--- config.mk ---
export PLATFORM = ihp-sg13g2
export DESIGN_NAME = bank_request_tracker
export DESIGN_NICKNAME = d
export VERILOG_FILES = /design/src/rtl/bank_tracker_pkg.sv /design/src/rtl/tracker_fifo.sv /design/src/rtl/bank_request_tracker.sv
export SDC_FILE = /design/constraint.sdc
export NUM_CORES = 2
export LEC_CHECK = 0
export BUFFER_PORTS_ARGS = -buffer_cell sg13g2_buf_2
export CORE_MARGIN = 22
export CORE_UTILIZATION = 30
export CTS_CLUSTER_DIAMETER = 100
export CTS_CLUSTER_SIZE = 6
export DETAILED_ROUTE_END_ITERATION = 8
export RECOVER_POWER = 100
export SLEW_MARGIN = 20
export SYNTH_ARGS = -nofsm -noshare
export SYNTH_HDL_FRONTEND = slang
export SYNTH_HIERARCHICAL = 1
export SYNTH_SLANG_ARGS = --single-unit
export TNS_END_PERCENT = 50
--- constraint.sdc ---
create_clock -name clk -period 5.25 [get_ports clk]
set_input_delay 0.7875 -clock clk [delete_from_list [all_inputs] [get_ports clk]]
set_output_delay 0.7875 -clock clk [all_outputs]
set_load 0.1 [all_outputs]
--- src/rtl/bank_tracker_pkg.sv ---
// Shared types and widths for the per-bank request tracker.
package bank_tracker_pkg;

    localparam int CYCLE_W    = 64;
    localparam int ADDR_W_DEF = 32;
    localparam int ID_W_DEF   = 32;

    typedef struct packed {
        logic [ID_W_DEF-1:0]   id;
        logic [ADDR_W_DEF-1:0] addr;
        logic                  is_write;
        logic [CYCLE_W-1:0]    issue_cycle;
    } tracker_entry_t;

    typedef struct packed {
        logic                  valid;
        logic [ID_W_DEF-1:0]   request_id;
        logic [ADDR_W_DEF-1:0] addr;
        logic                  rd_en;
        logic                  wr_en;
        logic [CYCLE_W-1:0]    cycle;
        logic [CYCLE_W-1:0]    latency;
    } tracker_stat_t;

endpackage

--- src/rtl/tracker_fifo.sv ---
// In-order circular buffer of outstanding requests; wrap-bit pointers give
// full/empty without a separate occupancy register.
module tracker_fifo
    import bank_tracker_pkg::*;
#(
    parameter int  DEPTH   = 8,
    parameter type entry_t = tracker_entry_t
) (
    input  logic                   clk,
    input  logic                   reset,
    input  logic                   push,
    input  entry_t                 push_data,
    input  logic                   pop,
    output entry_t                 head,
    output logic                   full,
    output logic                   empty,
    output logic [$clog2(DEPTH):0] count
);

    localparam int PW = $clog2(DEPTH);

    entry_t      mem_q [DEPTH];
    logic [PW:0] wr_ptr_q;
    logic [PW:0] wr_ptr_d;
    logic [PW:0] rd_ptr_q;
    logic [PW:0] rd_ptr_d;
    logic        push_ok_s;
    logic        pop_ok_s;

    assign full      = (wr_ptr_q[PW] != rd_ptr_q[PW]) && (wr_ptr_q[PW-1:0] == rd_ptr_q[PW-1:0]);
    assign empty     = (wr_ptr_q == rd_ptr_q);
    assign count     = wr_ptr_q - rd_ptr_q;
    assign head      = mem_q[rd_ptr_q[PW-1:0]];
    assign push_ok_s = push && !full;
    assign pop_ok_s  = pop && !empty;

    // Pointer next-state.
    always_comb begin
        wr_ptr_d = wr_ptr_q;
        rd_ptr_d = rd_ptr_q;
        if (push_ok_s) begin
            wr_ptr_d = wr_ptr_q + {{PW{1'b0}}, 1'b1};
        end else begin
            wr_ptr_d = wr_ptr_q;
        end
        if (pop_ok_s) begin
            rd_ptr_d = rd_ptr_q + {{PW{1'b0}}, 1'b1};
        end else begin
            rd_ptr_d = rd_ptr_q;
        end
    end

    // Pointer registers.
    always_ff @(posedge clk) begin
        if (!reset) begin
            wr_ptr_q <= '0;
            rd_ptr_q <= '0;
        end else begin
            wr_ptr_q <= wr_ptr_d;
            rd_ptr_q <= rd_ptr_d;
        end
    end

    // Entry storage; contents are don't-care until written, so no reset.
    always_ff @(posedge clk) begin
        if (push_ok_s) begin
            mem_q[wr_ptr_q[PW-1:0]] <= push_data;
        end
    end

endmodule

--- src/rtl/bank_request_tracker.sv ---
// Tags requests for one (rank, bank) scheduler, tracks them in order and
// emits a registered statistics record per completion.
module bank_request_tracker
    import bank_tracker_pkg::*;
#(
    parameter int RANK   = 0,
    parameter int BANK   = 0,
    parameter int DEPTH  = 8,
    parameter int ADDR_W = ADDR_W_DEF,
    parameter int ID_W   = ID_W_DEF
) (
    input  logic                   clk,
    input  logic                   reset,
    input  logic                   req_valid,
    output logic                   req_ready,
    input  logic [ADDR_W-1:0]      req_addr,
    input  logic                   req_is_write,
    input  logic                   resp_valid,
    output logic [CYCLE_W-1:0]     global_cycle,
    output logic                   stat_valid,
    output logic [ID_W-1:0]        stat_request_id,
    output logic [ADDR_W-1:0]      stat_addr,
    output logic                   stat_rd_en,
    output logic                   stat_wr_en,
    output logic [CYCLE_W-1:0]     stat_cycle,
    output logic [CYCLE_W-1:0]     stat_latency,
    output logic [$clog2(DEPTH):0] outstanding,
    output logic [31:0]            total_reads,
    output logic [31:0]            total_writes,
    output logic [CYCLE_W-1:0]     max_latency,
    output logic                   err_underflow
);

    if (DEPTH < 2 || (DEPTH & (DEPTH - 1)) != 0 || RANK < 0 || BANK < 0) begin : g_bad_param
        $error("bank_request_tracker: DEPTH must be a power of two >= 2, RANK/BANK non-negative");
    end

    typedef struct packed {
        logic [ID_W-1:0]    id;
        logic [ADDR_W-1:0]  addr;
        logic               is_write;
        logic [CYCLE_W-1:0] issue_cycle;
    } entry_t;

    typedef struct packed {
        logic               valid;
        logic [ID_W-1:0]    request_id;
        logic [ADDR_W-1:0]  addr;
        logic               rd_en;
        logic               wr_en;
        logic [CYCLE_W-1:0] cycle;
        logic [CYCLE_W-1:0] latency;
    } stat_t;

    logic [CYCLE_W-1:0] cycle_q, cycle_d;
    logic [ID_W-1:0]    id_q, id_d;
    stat_t              stat_q, stat_d;
    logic [31:0]        reads_q, reads_d;
    logic [31:0]        writes_q, writes_d;
    logic [CYCLE_W-1:0] max_q, max_d;
    logic               err_q, err_d;

    entry_t             push_entry_s;
    entry_t             head_s;
    logic               full_s;
    logic               empty_s;
    logic               push_s;
    logic               pop_s;
    logic [CYCLE_W-1:0] latency_s;

    // Pop decisions use current occupancy, so a push into an empty table is never popped the same cycle.
    assign req_ready = !full_s;
    assign push_s    = req_valid && !full_s;
    assign pop_s     = resp_valid && !empty_s;
    assign latency_s = cycle_q - head_s.issue_cycle;

    tracker_fifo #(
        .DEPTH   (DEPTH),
        .entry_t (entry_t)
    ) u_fifo (
        .clk       (clk),
        .reset     (reset),
        .push      (push_s),
        .push_data (push_entry_s),
        .pop       (pop_s),
        .head      (head_s),
        .full      (full_s),
        .empty     (empty_s),
        .count     (outstanding)
    );

    // Next-state for counters, stat record and sticky error.
    always_comb begin
        push_entry_s.id          = id_q;
        push_entry_s.addr        = req_addr;
        push_entry_s.is_write    = req_is_write;
        push_entry_s.issue_cycle = cycle_q;
        cycle_d  = cycle_q + 64'd1;
        err_d    = err_q | (resp_valid & empty_s);
        stat_d   = stat_q;
        reads_d  = reads_q;
        writes_d = writes_q;
        max_d    = max_q;
        if (push_s) begin
            id_d = id_q + ID_W'(1);
        end else begin
            id_d = id_q;
        end
        if (pop_s) begin
            stat_d.valid      = 1'b1;
            stat_d.request_id = head_s.id;
            stat_d.addr       = head_s.addr;
            stat_d.rd_en      = !head_s.is_write;
            stat_d.wr_en      = head_s.is_write;
            stat_d.cycle      = cycle_q;
            stat_d.latency    = latency_s;
            if (head_s.is_write) begin
                writes_d = writes_q + 32'd1;
            end else begin
                reads_d = reads_q + 32'd1;
            end
            if (latency_s > max_q) begin
                max_d = latency_s;
            end else begin
                max_d = max_q;
            end
        end else begin
            stat_d.valid = 1'b0;
        end
    end

    // State registers.
    always_ff @(posedge clk) begin
        if (!reset) begin
            cycle_q  <= '0;
            id_q     <= '0;
            stat_q   <= '0;
            reads_q  <= '0;
            writes_q <= '0;
            max_q    <= '0;
            err_q    <= 1'b0;
        end else begin
            cycle_q  <= cycle_d;
            id_q     <= id_d;
            stat_q   <= stat_d;
            reads_q  <= reads_d;
            writes_q <= writes_d;
            max_q    <= max_d;
            err_q    <= err_d;
        end
    end

    assign global_cycle    = cycle_q;
    assign stat_valid      = stat_q.valid;
    assign stat_request_id = stat_q.request_id;
    assign stat_addr       = stat_q.addr;
    assign stat_rd_en      = stat_q.rd_en;
    assign stat_wr_en      = stat_q.wr_en;
    assign stat_cycle      = stat_q.cycle;
    assign stat_latency    = stat_q.latency;
    assign total_reads     = reads_q;
    assign total_writes    = writes_q;
    assign max_latency     = max_q;
    assign err_underflow   = err_q;

endmodule
==> run_results.csv <==
group,metric,value,unit
status,status,"complete, but fails checks",
status,violations,"fanout limit",
yosys,syn-cell-area,135300,um2
critical_path,critical_path.top_delay_family,"compound AO/OA/AOI/OAI gates",
yosys,synthMuxAreaShare,0.2313,
yosys,synth_comb_area_leader,"multiplexers",
yosys,synth_compound_area_frac,0.04573,
sta,maxSlewViolCount,0,
floorplan,die_w,715.6,um
yosys,synth-seq-area-share,0.5297,
clock_tree,cts_tree,"done",
clock_tree,htree_levels,6,
clock_tree,cts_buffers,334,
placement,io_buffers,429,
clock_tree,ctsHoldBuffers,0,
routing,wl_metal2,144.1,mm
sta,setup_ws,0.3822,ns
floorplan,rows,177,
floorplan,io_pins,430,
sta,drv_fanout,2,
finish,fill_cells,27400,
sta,hold_viol_final,0,
sta,setup-tns-final,0,ns
power,p_per_area,205.7,nW/um2
critical_path,path_cells,"buf_1 -> buf_1 -> mux4_1 -> mux2_1 -> inv_1 -> a221oi_1 -> or4_1 -> a21oi_1 -> a21o_1 -> a221oi_1 -> a21oi_1 -> buf_1 -> nor2_1 -> xnor2_1 -> nand2_1 -> and4_1 -> a22oi_1 -> o21ai_1 -> a221oi_1 -> buf_4 -> buf_1 -> buf_1 -> o21ai_1 -> a21oi_1",
routing,first_iter_violations,2166,
sta,post-route-period-util,0.9272,
floorplan,die_h,715.6,um
critical_path,cp_max_fo,8,
floorplan,initial_core_util,0.3013,
critical_path,cp.required,5.57,ns
routing,routed_wl,304.6,mm
grt,grt_max_degree,17,
yosys,yosysMostFrequentCell,"dfrbpq_1",
critical_path,crit_type,"reg -> reg",
placement,detailedPlace.worstSlack,0.4264,ns
sta,final-setup-viol-count,0,
routing,antenna_left,0,
clock_tree,ctsResizeCount,0,
clock_tree,clockBufferDepth,4,
clock_tree,cts-root-buf,"buf_16",
finish,layout-drive-gt1-share,0.04991,
yosys,ys.flop_type,"dfrbpq_1",
yosys,synth_top_area_share,0.5297,
critical_path,endpoint_kind,"flip-flop",
critical_path,arrival,5.18,ns
placement,gp_congestion,0.5763,
grt,track_usage,0.07499,
critical_path,cpMostUsedCell,"buf_1",
routing,drtPass1Iterations,5,
sta,rsz0062_at_grt,"false",
finish,final_nets,8451,
yosys,synth.largest_area_cell,"dfrbpq_1",
routing,vias_per_cell,5.959,
routing,dr_wl_metal4,4.857,mm
routing,wl_per_cell,36.09,um
critical_path,path_buf_inv,7,
sta,relSlewSlack,0.4853,
grt,antenna_found_initial,2,
yosys,synth_area_leaders,"dfrbpq_1, mux2_1, mux4_1",
finish,syn_to_final_growth,19.80,%
critical_path,startpoint_type,"flip-flop",
sta,max_freq,0.2054,GHz
clock_tree,clock_latency,0.45,ns
yosys,synth_area_per_cell,21.85,um2
sta,min_period,4.868,ns
grt,grt_pass1_wl,443.2,mm
yosys,synth-simple-area-share,0.1018,
floorplan,num_tap_cells,0,
run,cap_violations,0,
critical_path,worst_path_max_delay_cell,"a221oi_1",
yosys,yosysWarnings,4,
power,power_leakage,18970,nW
yosys,synth-xor-area-share,0.03197,
floorplan,dieArea,512000,um2
floorplan,fp.coreArea,449000,um2
clock_tree,cts.sinks,1463,
yosys,synthTopCellsByCount,"dfrbpq_1, mux2_1, nand2_1, buf_1, a21oi_1",
placement,dpl.hpwl,238.2,mm
power,vdd_ir_drop_max,0.008221,V
routing,vias,50290,
clock_tree,postCtsSetupBuffers,0,
sta,fin_skew,0.01942,ns
min_path,worstHoldPathType,"reg -> reg",
critical_path,critPathMaxStageDelay,0.49,ns
clock_tree,cts.clk_slew.worst_paths,0.02,ns
routing,wl_metal3,154.5,mm
sta,worstMarginPinSlew,1.290,ns
grt,grt-ovfl-total,0,
routing,drc_errors,0,
grt,grt_pass1_vias,53950,
yosys,synth-seq-cells,1463,
yosys,ys_types,40,
yosys,synth_cells,6193,
worst register-to-register path: stages (launching register included):
cell,delay [ns]
dfrbpq_1,0.36
buf_1,0.17
buf_1,0.17
mux4_1,0.14
mux2_1,0.15
inv_1,0.05
a221oi_1,0.30
or4_1,0.22
a21oi_1,0.25
a21o_1,0.27
a221oi_1,0.50
a21oi_1,0.23
buf_1,0.16
nor2_1,0.20
xnor2_1,0.18
nand2_1,0.10
and4_1,0.10
a22oi_1,0.09
o21ai_1,0.07
a221oi_1,0.23
buf_4,0.20
buf_1,0.18
buf_1,0.21
o21ai_1,0.11
a21oi_1,0.10
worst paths after layout:
kind	start	to	slack, ns	depth (start not counted)
worst max-delay path	flip-flop	max_latency[27]	0.38	24
worst min-delay path	err_underflow	err_underflow	0.29	2
worst max register to register	flip-flop	max_latency[27]	0.38	24
worst min register to register	err_underflow	err_underflow	0.29	2
layout by cell type, fill, tap and decap left out, types with 88 or more instances in the layout:
master,netlist,layout
a21oi_1,317,318
nor2b_1,88,88
dfrbpq_1,1463,1463
nand2_1,506,506
nor2_1,311,312
mux4_1,258,258
nand3_1,103,103
nand2b_1,129,129
buf_1,432,1055
buf_16,20,337
tiehi,2,1463
o21ai_1,198,198
mux2_1,1183,1183
xnor2_1,190,190
and2_1,125,125
inv_1,97,106
xor2_1,108,108
stage by stage:
stage / cells / area (um2) / total power [mW] / util / hold slack (ns)
finish: 8439 / 162100 / 33.35 / 0.3610 / 0.2885
global route: 8436 / 162100 / 34.22 / 0.3610 / 0.2930
CTS: 8434 / 162900 / 33.42 / 0.3628 / 0.2825
detailed placement: 8076 / 147400 / 19.95 / 0.3283 / 0.2758
global placement: 8075 / 147400 / 19.90 / 0.3283 / 0.2743
floorplan: 7654 / 145900 / 19.13 / - / 0.2742
power by group:
group / total [mW] / switching [mW] / internal [mW]
Combinational: 3.62 / 2.34 / 1.28
Sequential: 16.2 / 0.280 / 15.9
Clock: 13.5 / 4.11 / 9.37
cells by family after synthesis:
family	after synthesis
simple gates	1574
flops	1463
mux	1441
buf+inv	786
compound gates	629
xor+xnor	298
other cells	2
routing by layer:
layer	track usage	share of wire
Metal3	0.1390	0.51
Metal4	0.0006054	0.016
Metal5	0.0006923	0.0036
Metal2	0.1609	0.47
flip-flops by register name, summed over array words and instances (netlist names), named ones only:
signal / cells
err_underflow: 1
global_cycle: 64
id_q: 32
max_latency: 64
stat_addr: 32
stat_cycle: 64
stat_latency: 64
stat_rd_en: 1
stat_request_id: 32
stat_valid: 1
stat_wr_en: 1
total_reads: 32
total_writes: 32
u_fifo/mem_q: 1032
u_fifo/rd_ptr_q: 4
u_fifo/wr_ptr_q: 4
final cells by class:
type                       count  area [um2]  area share
tie                         1463       10620     0.06551
clock inverter                19       157.9   0.0009739
multi-input combinational   3942       55520      0.3425
sequential                  1463       71670      0.4422
timing repair buffer        1111        8230     0.05078
clock buffer                 339       15330     0.09460
antenna                        3       16.33   0.0001007
inverter                      99       538.9    0.003325
(Power assumes the default switching activity.)
